[config.mk]
export PLATFORM = ihp-sg13g2
export DESIGN_NAME = alu_muldiv_flat
export DESIGN_NICKNAME = d
export VERILOG_FILES = /design/src/rtl/alu_muldiv_pkg.sv /design/src/rtl/alu_muldiv_if.sv /design/src/rtl/alu_muldiv_iter.sv /design/src/rtl/alu_muldiv.sv /design/src/flat_wrapper.sv
export SDC_FILE = /design/constraint.sdc
export NUM_CORES = 1
export LEC_CHECK = 0
export ABC_AREA = 1
export BUFFER_PORTS_ARGS = -buffer_cell sg13g2_buf_2
export CELL_PAD_IN_SITES_DETAIL_PLACEMENT = 0
export CELL_PAD_IN_SITES_GLOBAL_PLACEMENT = 1
export CORE_AREA = 24 24 271 274
export DETAILED_ROUTE_END_ITERATION = 6
export DIE_AREA = 0 0 295 298
export PLACE_DENSITY = 0.84
export SYNTH_ARGS = -nofsm -noshare
export SYNTH_HDL_FRONTEND = slang
export SYNTH_HIERARCHICAL = 1
export SYNTH_SLANG_ARGS = --single-unit
[constraint.sdc]
create_clock -name clk -period 3.8 [get_ports clk]
set_clock_uncertainty 0.1 [all_clocks]
set_input_delay 0.19 -clock clk [delete_from_list [all_inputs] [get_ports clk]]
set_output_delay 0.19 -clock clk [all_outputs]
set_load 0.03 [all_outputs]
[src/rtl/alu_muldiv_pkg.sv]
// Shared types for the alu_muldiv block: opcodes, multiply/divide FSM states, default width.
// Optional divider support is selected with ALU_MULDIV_DIV_EN.
package alu_pkg;

    localparam int ALU_WIDTH_DEF = 32;

    typedef enum logic [3:0] {
        OP_AND   = 4'b0000,
        OP_OR    = 4'b0001,
        OP_ADD   = 4'b0010,
        OP_XOR   = 4'b0011,
        OP_NOR   = 4'b0100,
        OP_SLTU  = 4'b0101,
        OP_SUB   = 4'b0110,
        OP_SLT   = 4'b0111,
        OP_MULT  = 4'b1000,
        OP_MULTU = 4'b1001,
        OP_DIV   = 4'b1010,
        OP_DIVU  = 4'b1011,
        OP_MFHI  = 4'b1100,
        OP_MFLO  = 4'b1101
    } alu_op_e;

    typedef enum logic [1:0] {
        MD_IDLE = 2'd0,
        MD_MUL  = 2'd1
`ifdef ALU_MULDIV_DIV_EN
        ,
        MD_DIV  = 2'd2
`endif
    } muldiv_state_e;

endpackage

[src/rtl/alu_muldiv_if.sv]
// Issue/result bundle between the EX-stage control (master) and alu_muldiv (slave).
interface alu_muldiv_if #(
    parameter int WIDTH = alu_pkg::ALU_WIDTH_DEF
);
    logic             start;
    logic [3:0]       alu_op;
    logic [WIDTH-1:0] src_a;
    logic [WIDTH-1:0] src_b;
    logic [WIDTH-1:0] result;
    logic             zero;
    logic             overflow;
    logic             busy;
    logic             done;
    logic [WIDTH-1:0] hi;
    logic [WIDTH-1:0] lo;

    modport master (
        output start, alu_op, src_a, src_b,
        input  result, zero, overflow, busy, done, hi, lo
    );

    modport slave (
        input  start, alu_op, src_a, src_b,
        output result, zero, overflow, busy, done, hi, lo
    );
endinterface

[src/rtl/alu_muldiv_iter.sv]
// Iterative magnitude multiply (shift-add) and, with ALU_MULDIV_DIV_EN, restoring divide.
// Final-cycle HI/LO (sign fixed) are presented combinationally alongside fin_o.
module muldiv_iter
    import alu_pkg::*;
#(
    parameter int WIDTH = ALU_WIDTH_DEF
) (
    input  logic             clk,
    input  logic             rst,
    input  logic             start_i,
`ifdef ALU_MULDIV_DIV_EN
    input  logic             is_div_i,
`endif
    input  logic             is_signed_i,
    input  logic [WIDTH-1:0] a_i,
    input  logic [WIDTH-1:0] b_i,
    output logic             busy_o,
    output logic             fin_o,
    output logic [WIDTH-1:0] hi_o,
    output logic [WIDTH-1:0] lo_o
);
    localparam int CW = $clog2(WIDTH);
    localparam logic [CW-1:0] LAST = CW'(WIDTH - 1);

    muldiv_state_e    state_q;
    logic [CW-1:0]    cnt_q;
    logic [WIDTH-1:0] acc_q, q_q, b_q;
    logic             neg_q;
`ifdef ALU_MULDIV_DIV_EN
    logic             rneg_q;
    logic [WIDTH:0]   trial;
    logic             ge;
`endif

    logic [WIDTH-1:0]   a_mag, b_mag, acc_d, q_d;
    logic [WIDTH:0]     mul_sum;
    logic [2*WIDTH-1:0] prod;

    assign a_mag  = (is_signed_i && a_i[WIDTH-1]) ? -a_i : a_i;
    assign b_mag  = (is_signed_i && b_i[WIDTH-1]) ? -b_i : b_i;
    assign busy_o = (state_q != MD_IDLE);
    assign fin_o  = busy_o && (cnt_q == LAST);

    // {acc_q,q_q} is the product register for multiply and {remainder,dividend/quotient} for divide
    always_comb begin
        mul_sum = {1'b0, acc_q} + {1'b0, (q_q[0] ? b_q : {WIDTH{1'b0}})};
        acc_d   = mul_sum[WIDTH:1];
        q_d     = {mul_sum[0], q_q[WIDTH-1:1]};
`ifdef ALU_MULDIV_DIV_EN
        trial = {acc_q, q_q[WIDTH-1]};
        ge    = (trial >= {1'b0, b_q});
        if (state_q == MD_DIV) begin
            acc_d = ge ? (trial[WIDTH-1:0] - b_q) : trial[WIDTH-1:0];
            q_d   = {q_q[WIDTH-2:0], ge};
        end
`endif
        prod = {acc_d, q_d};
        if (neg_q) begin
            prod = -prod;
        end
        hi_o = prod[2*WIDTH-1:WIDTH];
        lo_o = prod[WIDTH-1:0];
`ifdef ALU_MULDIV_DIV_EN
        if (state_q == MD_DIV) begin
            lo_o = neg_q  ? -q_d   : q_d;
            hi_o = rneg_q ? -acc_d : acc_d;
        end
`endif
    end

    always_ff @(posedge clk or posedge rst) begin
        if (rst) begin
            state_q <= MD_IDLE;
            cnt_q   <= '0;
            acc_q   <= '0;
            q_q     <= '0;
            b_q     <= '0;
            neg_q   <= 1'b0;
`ifdef ALU_MULDIV_DIV_EN
            rneg_q  <= 1'b0;
`endif
        end else begin
            case (state_q)
                MD_IDLE: begin
                    if (start_i) begin
                        cnt_q   <= '0;
                        acc_q   <= '0;
                        q_q     <= a_mag;
                        b_q     <= b_mag;
                        neg_q   <= is_signed_i & (a_i[WIDTH-1] ^ b_i[WIDTH-1]);
                        state_q <= MD_MUL;
`ifdef ALU_MULDIV_DIV_EN
                        rneg_q  <= is_signed_i & a_i[WIDTH-1];
                        if (is_div_i) begin
                            state_q <= MD_DIV;
                        end
`endif
                    end
                end
                default: begin
                    acc_q <= acc_d;
                    q_q   <= q_d;
                    cnt_q <= cnt_q + 1'b1;
                    if (cnt_q == LAST) begin
                        state_q <= MD_IDLE;
                    end
                end
            endcase
        end
    end
endmodule

[src/rtl/alu_muldiv.sv]
// EX-stage ALU: single-cycle R-type ops plus iterative MULT/DIV with HI/LO registers.
// Divider present only when ALU_MULDIV_DIV_EN is defined; otherwise DIV/DIVU act as illegal ops.
module alu_muldiv
    import alu_pkg::*;
#(
    parameter int WIDTH = ALU_WIDTH_DEF
) (
    input  logic clk,
    input  logic rst,
    alu_muldiv_if.slave bus
);
    logic [WIDTH-1:0] result_q, result_d, hi_q, hi_d, lo_q, lo_d;
    logic             zero_q, zero_d, ovf_q, ovf_d, done_q, done_d;

    logic [WIDTH-1:0] a, b, sum, diff, simple_res, md_hi, md_lo;
    logic             issue, md_start, md_signed, md_busy, md_fin, simple_ovf;
`ifdef ALU_MULDIV_DIV_EN
    logic             md_div, div_zero;
`endif

    assign a     = bus.src_a;
    assign b     = bus.src_b;
    assign sum   = a + b;
    assign diff  = a - b;
    assign issue = bus.start && !md_busy;

    always_comb begin
        simple_res = '0;
        simple_ovf = 1'b0;
        md_start   = 1'b0;
        md_signed  = 1'b0;
`ifdef ALU_MULDIV_DIV_EN
        md_div     = 1'b0;
        div_zero   = 1'b0;
`endif
        case (bus.alu_op)
            OP_AND:  simple_res = a & b;
            OP_OR:   simple_res = a | b;
            OP_XOR:  simple_res = a ^ b;
            OP_NOR:  simple_res = ~(a | b);
            OP_ADD: begin
                simple_res = sum;
                simple_ovf = (a[WIDTH-1] == b[WIDTH-1]) && (sum[WIDTH-1] != a[WIDTH-1]);
            end
            OP_SUB: begin
                simple_res = diff;
                simple_ovf = (a[WIDTH-1] != b[WIDTH-1]) && (diff[WIDTH-1] != a[WIDTH-1]);
            end
            OP_SLT:  simple_res = {{(WIDTH-1){1'b0}}, ($signed(a) < $signed(b))};
            OP_SLTU: simple_res = {{(WIDTH-1){1'b0}}, (a < b)};
            OP_MULT: begin
                md_start  = 1'b1;
                md_signed = 1'b1;
            end
            OP_MULTU: md_start = 1'b1;
`ifdef ALU_MULDIV_DIV_EN
            OP_DIV, OP_DIVU: begin
                md_signed = (bus.alu_op == OP_DIV);
                if (b == '0) begin
                    div_zero = 1'b1;
                end else begin
                    md_start = 1'b1;
                    md_div   = 1'b1;
                end
            end
`endif
            OP_MFHI: simple_res = hi_q;
            OP_MFLO: simple_res = lo_q;
            default: simple_res = '0;
        endcase
    end

    // Engine completion and a new issue never coincide: issue requires busy low
    always_comb begin
        result_d = result_q;
        zero_d   = zero_q;
        ovf_d    = ovf_q;
        hi_d     = hi_q;
        lo_d     = lo_q;
        done_d   = 1'b0;
        if (md_fin) begin
            hi_d     = md_hi;
            lo_d     = md_lo;
            result_d = md_lo;
            zero_d   = (md_lo == '0);
            ovf_d    = 1'b0;
            done_d   = 1'b1;
        end else if (issue && !md_start) begin
            result_d = simple_res;
            zero_d   = (simple_res == '0);
            ovf_d    = simple_ovf;
            done_d   = 1'b1;
`ifdef ALU_MULDIV_DIV_EN
            if (div_zero) begin
                result_d = '1;
                zero_d   = 1'b0;
                ovf_d    = 1'b0;
                lo_d     = '1;
                hi_d     = a;
            end
`endif
        end
    end

    always_ff @(posedge clk or posedge rst) begin
        if (rst) begin
            result_q <= '0;
            zero_q   <= 1'b1;
            ovf_q    <= 1'b0;
            done_q   <= 1'b0;
            hi_q     <= '0;
            lo_q     <= '0;
        end else begin
            result_q <= result_d;
            zero_q   <= zero_d;
            ovf_q    <= ovf_d;
            done_q   <= done_d;
            hi_q     <= hi_d;
            lo_q     <= lo_d;
        end
    end

    muldiv_iter #(
        .WIDTH(WIDTH)
    ) u_iter (
        .clk        (clk),
        .rst        (rst),
        .start_i    (issue && md_start),
`ifdef ALU_MULDIV_DIV_EN
        .is_div_i   (md_div),
`endif
        .is_signed_i(md_signed),
        .a_i        (a),
        .b_i        (b),
        .busy_o     (md_busy),
        .fin_o      (md_fin),
        .hi_o       (md_hi),
        .lo_o       (md_lo)
    );

    assign bus.result   = result_q;
    assign bus.zero     = zero_q;
    assign bus.overflow = ovf_q;
    assign bus.done     = done_q;
    assign bus.busy     = md_busy;
    assign bus.hi       = hi_q;
    assign bus.lo       = lo_q;
endmodule
[src/flat_wrapper.sv]
// flat-port wrapper written by rule: the top's interface ports become plain ports
module alu_muldiv_flat import alu_pkg::*;
#(
    parameter int WIDTH = ALU_WIDTH_DEF
)
  (clk, rst, bus_start, bus_alu_op, bus_src_a, bus_src_b, bus_result, bus_zero, bus_overflow, bus_busy, bus_done, bus_hi, bus_lo);
  alu_muldiv_if #(.WIDTH(WIDTH)) bus_i ();
  input  logic clk;
  input  logic rst;
  input wire logic [$bits(bus_i.start)-1:0] bus_start;
  input wire logic [$bits(bus_i.alu_op)-1:0] bus_alu_op;
  input wire logic [$bits(bus_i.src_a)-1:0] bus_src_a;
  input wire logic [$bits(bus_i.src_b)-1:0] bus_src_b;
  output wire logic [$bits(bus_i.result)-1:0] bus_result;
  output wire logic [$bits(bus_i.zero)-1:0] bus_zero;
  output wire logic [$bits(bus_i.overflow)-1:0] bus_overflow;
  output wire logic [$bits(bus_i.busy)-1:0] bus_busy;
  output wire logic [$bits(bus_i.done)-1:0] bus_done;
  output wire logic [$bits(bus_i.hi)-1:0] bus_hi;
  output wire logic [$bits(bus_i.lo)-1:0] bus_lo;
  assign bus_i.start = bus_start;
  assign bus_i.alu_op = bus_alu_op;
  assign bus_i.src_a = bus_src_a;
  assign bus_i.src_b = bus_src_b;
  assign bus_result = bus_i.result;
  assign bus_zero = bus_i.zero;
  assign bus_overflow = bus_i.overflow;
  assign bus_busy = bus_i.busy;
  assign bus_done = bus_i.done;
  assign bus_hi = bus_i.hi;
  assign bus_lo = bus_i.lo;
  alu_muldiv #(.WIDTH(WIDTH)) u_core (.clk(clk), .rst(rst), .bus(bus_i));
endmodule
==> results of run 1 <==
flip-flops by register name (all words and copies together), names as in the netlist, 5 cells and up:
name / flops
u_core/bus.result: 32
u_core/u_iter/acc_q: 32
u_core/u_iter/cnt_q: 5
u_core/bus.lo: 32
u_core/u_iter/b_q: 32
u_core/bus.hi: 32
u_core/u_iter/q_q: 32
tightest hold or removal path: cells and delay by family:
kind / cells / cell delay [ns]
simple gates: 2 / 0.10
buf+inv: 1 / 0.10
worst max path at each step:
| stage | start | endpoint | slack (ns) | depth (start not counted) |
|---|---|---|---|---|
| after detailed placement | bus_src_a[0] | u_core/u_iter/q_q[31] | 0.06 | 27 |
| final | u_core/u_iter/q_q[1] | u_core/bus.hi[10] | -0.05 | 34 |
| after CTS | u_core/u_iter/q_q[3] | u_core/bus.hi[31] | 0.16 | 26 |
| after global placement | bus_src_a[0] | u_core/bus.zero | 0.14 | 52 |
| after floorplan | u_core/u_iter/q_q[1] | u_core/bus.hi[31] | 0.38 | 27 |
| after global routing | u_core/u_iter/q_q[0] | u_core/bus.hi[10] | -0.36 | 39 |
power by group through the flow:
stage          Combinational (W)  Clock, W  Sequential, W
3_5_place_dp             0.00410         0        0.00468
6_report                 0.00417   0.00186        0.00466
5_1_grt                  0.00456   0.00194        0.00474
4_1_cts                  0.00412   0.00186        0.00466
3_3_place_gp             0.00403         0        0.00467
2_1_floorplan            0.00229         0        0.00488
kinds of logic (layout without fill, tap and decap cells):
family / Yosys count / in the layout / synth area share
simple gates: 1001 / 1001 / 0.2969
compound gates: 459 / 459 / 0.1572
buf+inv: 359 / 722 / 0.08241
flops: 202 / 202 / 0.3492
xor+xnor: 168 / 168 / 0.08606
mux: 44 / 44 / 0.02817
layer usage:
layer / routed length [um] / GRT usage
Metal2: 40180 / 0.2855
Metal3: 34640 / 0.1779
Metal4: 5645 / 0.006674
Metal5: 126 / 0
placed cells by master, fill, tap and decap left out, drive strengths merged:
cell      n
and4      1
xnor2   128
o21ai   193
or2       3
mux2     44
nand4    15
inv     270
and2      3
xor2     40
nor4     11
nor2    242
and3     11
nor3     43
nor2b    35
a21oi   136
nand2b   54
a21o      7
nand2   439
a22oi   110
a221oi   13
buf     452
nand3b   15
dfrbpq  202
nand3   129
layout make-up:
cell class,instances,share of cell area
timing repair buffer,418,0.1039
inverter,270,0.04597
sequential,202,0.3062
multi-input combinational,1672,0.4996
clock buffer,34,0.04434
what timing repair did:
item,CTS,global route
hold buffers,0,0
endpoints found under the setup margin,0,11
setup buffers,0,69
resized for setup,0,19
through the flow:
stage	total power, W	worst slack [ns]	cells	utilization
2_1_floorplan	0.007170	0.3815	2233	-
3_3_place_gp	0.008703	0.1421	2496	0.5007
3_5_place_dp	0.008771	0.06128	2496	0.5007
4_1_cts	0.01064	0.1571	2530	0.5243
5_1_grt	0.01124	-0.3595	2596	0.5333
6_report	0.01070	-0.05477	2596	0.5333
==> results.toml, run 1 <==
[min_path]
hold_class = "input port to register"
min_from = "bus_src_a[31]"
min_to = "u_core/u_iter/q_q[31]"
holdPathStages = 3

[setup_path]
crit_arrival_ns = 3.94
cp.required_ns = 3.88
critPathLaunchType = "register"
rrSetupSlack_ns = -0.05
max_stage_delay_ns = 0.19
cp-end-kind = "register"
worstSetupPathType = "register to register"
rr_endpoint = "u_core/bus.hi[10]"
worst-path-buf-inv = 19
path_common_cell = "buf_1"
cp_top_family = "simple AND/OR/NAND/NOR gates"
r2r-start = "u_core/u_iter/q_q[1]"
worstRegToRegCells = 34
crit_path_top_delay_cell = "nand4_1"
path_max_fanout = 3

[sta]
fin_ws_ns = -0.05477
grt_setup_unrepaired = "true"
maxSlewHeadroom = 0.8086
min_period_ns = 3.855
drv_fanout = 0
period_share = 1.014
hold-worst-slack_ns = 0.02819
hold_viol_final = 0
clock.fmax_ghz = 0.2594
worst_slew_pin_slew_ns = 0.4799
slew_viol_final = 0
finalSetupTns_ns = -0.06836
setup_viol = 2

[finish]
layout.nets = 2666
final_area_sq_mm = 0.03233
area_delta_synth_final_pct = 14.07
antenna_cells = 0
multiInputGateArea_sq_mm = 0.01615
register_area_sq_mm = 0.009899
fill_cells = 3604
layout-drive-gt1-share = 0.1279

[power]
p_comb_frac = 0.390
internal_power_w = 0.006777
vdd_drop_max_mv = 8.350
power.density_mw_per_mm2 = 330.9
p_switching_w = 0.003916
seq_power_share = 0.436
clkPwrFrac = 0.174
cellLeakagePower_nw = 1919
switching_share = 0.3662

[placement]
placed_cell_area_sq_mm = 0.03035
hpwl_um = 65210
io_buffer_count = 170
gp_congestion = 0.5517

[outcome]
violations = "setup timing"
status = "complete, but fails checks"

[synth]
synth_top_area_frac = 0.3492
syn-num-nets = 2304
synthCells = 2233
yosysWarningCount = 5
synthTopCellsByArea = "dfrbpq_1 (35%), nand2_1 (9.4%), xnor2_1 (6.6%), o21ai_1 (6.2%), nor2_1 (5.8%)"
synth_most_common_cell = "nand2_1"
syn_area_sq_mm = 0.02834
synthFlopType = "dfrbpq_1"
synth_top_area_cell = "dfrbpq_1"
synth_seq_area_share = 0.3492
synthTopCellsByCount = "nand2_1 (368), inv_1 (265), nor2_1 (225)"
synth_area_per_cell_sq_um = 12.69
synth_seq_cells = 202
post_synth_num_cell_types = 35

[global_route]
grt_max_degree = 9
gr-total-overflow = 0
grt_pass1_vias = 15930
grt_use_total = 0.1149
antenna_found_initial = 0
grt_pass1_wl_um = 116400

[clocking]
numCtsBuffers = 31
h-tree-depth = 2
cts_tree = "done"
root_buffer = "buf_8"
clock_sinks = 202
clk_latency_ns = 0.31
clk_pin_slew_worst_paths_ns = 0.03
cts_buffer_depth = 3

[floorplanning]
fp.dieArea_sq_mm = 0.08791
start_util = 0.4675
taps = 0
placementRows = 65
core_sq_mm = 0.06062
io_pins = 171
die_h_um = 298
die_width_um = 295

[route]
drtIter0Drc = 1077
drc = 0
vias = 17060
vias_per_cell = 6.570
finalWirelength_um = 80600
avgRoutedWirePerCell_um = 31.05
antenna_left = 0
dr.pass1.iters = 4

[flow_run]
drv_cap = 0
(Power assumes the default switching activity.)
==> inputs of run 2 (changes only) <==
--- a/config.mk
+++ b/config.mk
@@ -13,6 +13,7 @@
 export DETAILED_ROUTE_END_ITERATION = 6
 export DIE_AREA = 0 0 295 298
 export PLACE_DENSITY = 0.84
+export SKIP_LAST_GASP = 1
 export SYNTH_ARGS = -nofsm -noshare
 export SYNTH_HDL_FRONTEND = slang
 export SYNTH_HIERARCHICAL = 1
==> constraint.sdc (replaced) <==
create_clock -name clk -period 4.4 [get_ports clk]
set_clock_uncertainty 0.1 [all_clocks]
set_input_delay 0.22 -clock clk [delete_from_list [all_inputs] [get_ports clk]]
set_output_delay 0.22 -clock clk [all_outputs]
set_load 0.03 [all_outputs]
==> run 2 against run 1 <==
  * The flow now finishes without violations
  * Non-clock buffer count is 91 lower
  * Combinational power decreased by 18%
  * Final cell count decreased by 3.5%
  * First-iteration DRC count is 6.3% higher
  * Largest cell class unchanged
  * Largest power group unchanged
==> results.toml, run 2 (synthesis gave the netlist of run 1 again) <==
[clocking]
root_buffer = "buf_8"
h-tree-depth = 2
cts_buffer_depth = 3
numCtsBuffers = 31
clk_latency_ns = 0.31
post_cts_resized = 0
cts_tree = "done"
clock_sinks = 202
clk_pin_slew_worst_paths_ns = 0.03
cts_hold_buf = 0

[sta]
setup_viol = 0
hold_viol_final = 0
min_period_ns = 4.125
drv_fanout = 0
hold-worst-slack_ns = 0.03367
clock.fmax_ghz = 0.2424
maxSlewHeadroom = 0.8410
worst_slew_pin_slew_ns = 0.3988
slew_viol_final = 0
period_share = 0.9375

[placement]
placed_cells = 2457
hpwl_um = 63680
gp_congestion = 0.5367
io_buffer_count = 170
placed_cell_area_sq_mm = 0.03007

[setup_path]
cp-end-kind = "register"
cp.required_ns = 4.49
path_max_fanout = 6
rrSetupSlack_ns = 0.28
critPathLaunchType = "register"
crit_arrival_ns = 4.22
worstSetupPathType = "register to register"

[route]
drc = 0
avgRoutedWirePerCell_um = 30.88
dr.pass1.iters = 7
finalWirelength_um = 77350
drtIter0Drc = 1145
vias = 16460
vias_per_cell = 6.572
antenna_left = 0

[finish]
layout-drive-gt1-share = 0.1253
final_area_sq_mm = 0.03161
area_delta_synth_final_pct = 11.54
antenna_cells = 0
final_cell_mix = "nand2_1 (368), inv_1 (265), nor2_1 (225)"
layout.nets = 2575
final_cell_count_no_fill = 2505
layout_commonest_cell = "nand2_1"
fill_cells = 3631

[floorplanning]
fp.dieArea_sq_mm = 0.08791
start_util = 0.4675
die_width_um = 295
taps = 0
placementRows = 65
io_pins = 171
core_sq_mm = 0.06062
die_h_um = 298

[outcome]
status = "complete, no violations"

[global_route]
grt_max_degree = 9
antenna_found_initial = 0
grt_pass1_wl_um = 113200
grt_use_total = 0.1116
gr-total-overflow = 0
grt_pass1_vias = 15630

[flow_run]
drv_cap = 0

[power]
cellLeakagePower_nw = 1956
vdd_drop_max_mv = 6.320
power.density_mw_per_mm2 = 287.0

[min_path]
hold_class = "input port to register"
## run 2: changes by cell type in the layout (fill, tap and decap cells not counted), moves of 3 or more
cell	before	now
nor2_2	20	17
nand2_1	364	368
buf_2	175	170
nor2_1	222	225
buf_1	242	156
nand2_2	75	71
## run 2: worst max-delay path, cell delays in order (launching register included)
cell      delay, ns
dfrbpq_1       0.22
nor2_2         0.10
nand4_1        0.18
nor3_2         0.16
nand4_1        0.20
nor3_2         0.14
nand3_1        0.18
nor3_2         0.14
nand3_1        0.20
nor3_2         0.14
nand3_1        0.13
buf_4          0.11
nor3_2         0.17
nand3_1        0.18
nor3_2         0.15
nand3_1        0.19
nor3_2         0.16
nand2_2        0.10
nor3_2         0.14
nand3_1        0.15
nor2_2         0.10
nand3_1        0.17
nor2b_2        0.10
nor2b_2        0.12
nand2_1        0.06
nand3_1        0.05
nand2_1        0.06
mux2_1         0.11
## run 2: through the flow
step	util	setup WS [ns]	setup TNS [ns]	power, W
after floorplan	-	0.9815	0	0.006192
after global placement	0.4960	0.3875	0	0.007390
after detailed placement	0.4960	0.2423	0	0.007443
after CTS	0.5196	0.2144	0	0.009056
after global routing	0.5214	-0.09504	-0.1427	0.009543
final	0.5214	0.2752	0	0.009071
## run 2: layout make-up
type                    count  area [sq um]  share of cell area
multi-input cells        1672         16110              0.5096
flip-flops and latches    202          9896              0.3131
repair buffers            327          2689             0.08507
inverters                 270          1482             0.04690
clock buffers              34          1433             0.04535
## run 2: worst paths after layout
kind	cells after the start	end	startpoint
max	27	u_core/bus.hi[31]	u_core/u_iter/q_q[1]
min	3	u_core/u_iter/q_q[0]	bus_src_a[0]
max reg2reg	27	u_core/bus.hi[31]	u_core/u_iter/q_q[1]
min reg2reg	2	u_core/u_iter/acc_q[30]	u_core/u_iter/acc_q[30]
max in group asynchronous	6	u_core/u_iter/q_q[23]	rst
min in group asynchronous	2	u_core/u_iter/acc_q[7]	rst
## run 2: what timing repair did
| item | 4_1_cts | 5_1_grt |
|---|---|---|
| endpoints found under the setup margin | 0 | 5 |
| setup buffers | 0 | 14 |
| hold endpoints to repair | 0 | 0 |
## run 2: power breakdown
group / switching [W] / total (W) / internal, W
Combinational: 0.00224 / 0.00342 / 0.00118
Clock: 0.000573 / 0.00161 / 0.00103
Sequential: 0.000453 / 0.00404 / 0.00359
Total: 0.00327 / 0.00907 / 0.00580
## run 2: layer usage
metal   vias to the layer above  wire length, um  GRT usage
Metal3                      676            34470     0.1789
Metal4                       12             5304   0.007690
Metal1                     8043                -          -
Metal2                     7732            37530     0.2688
Metal5                        -               42          0
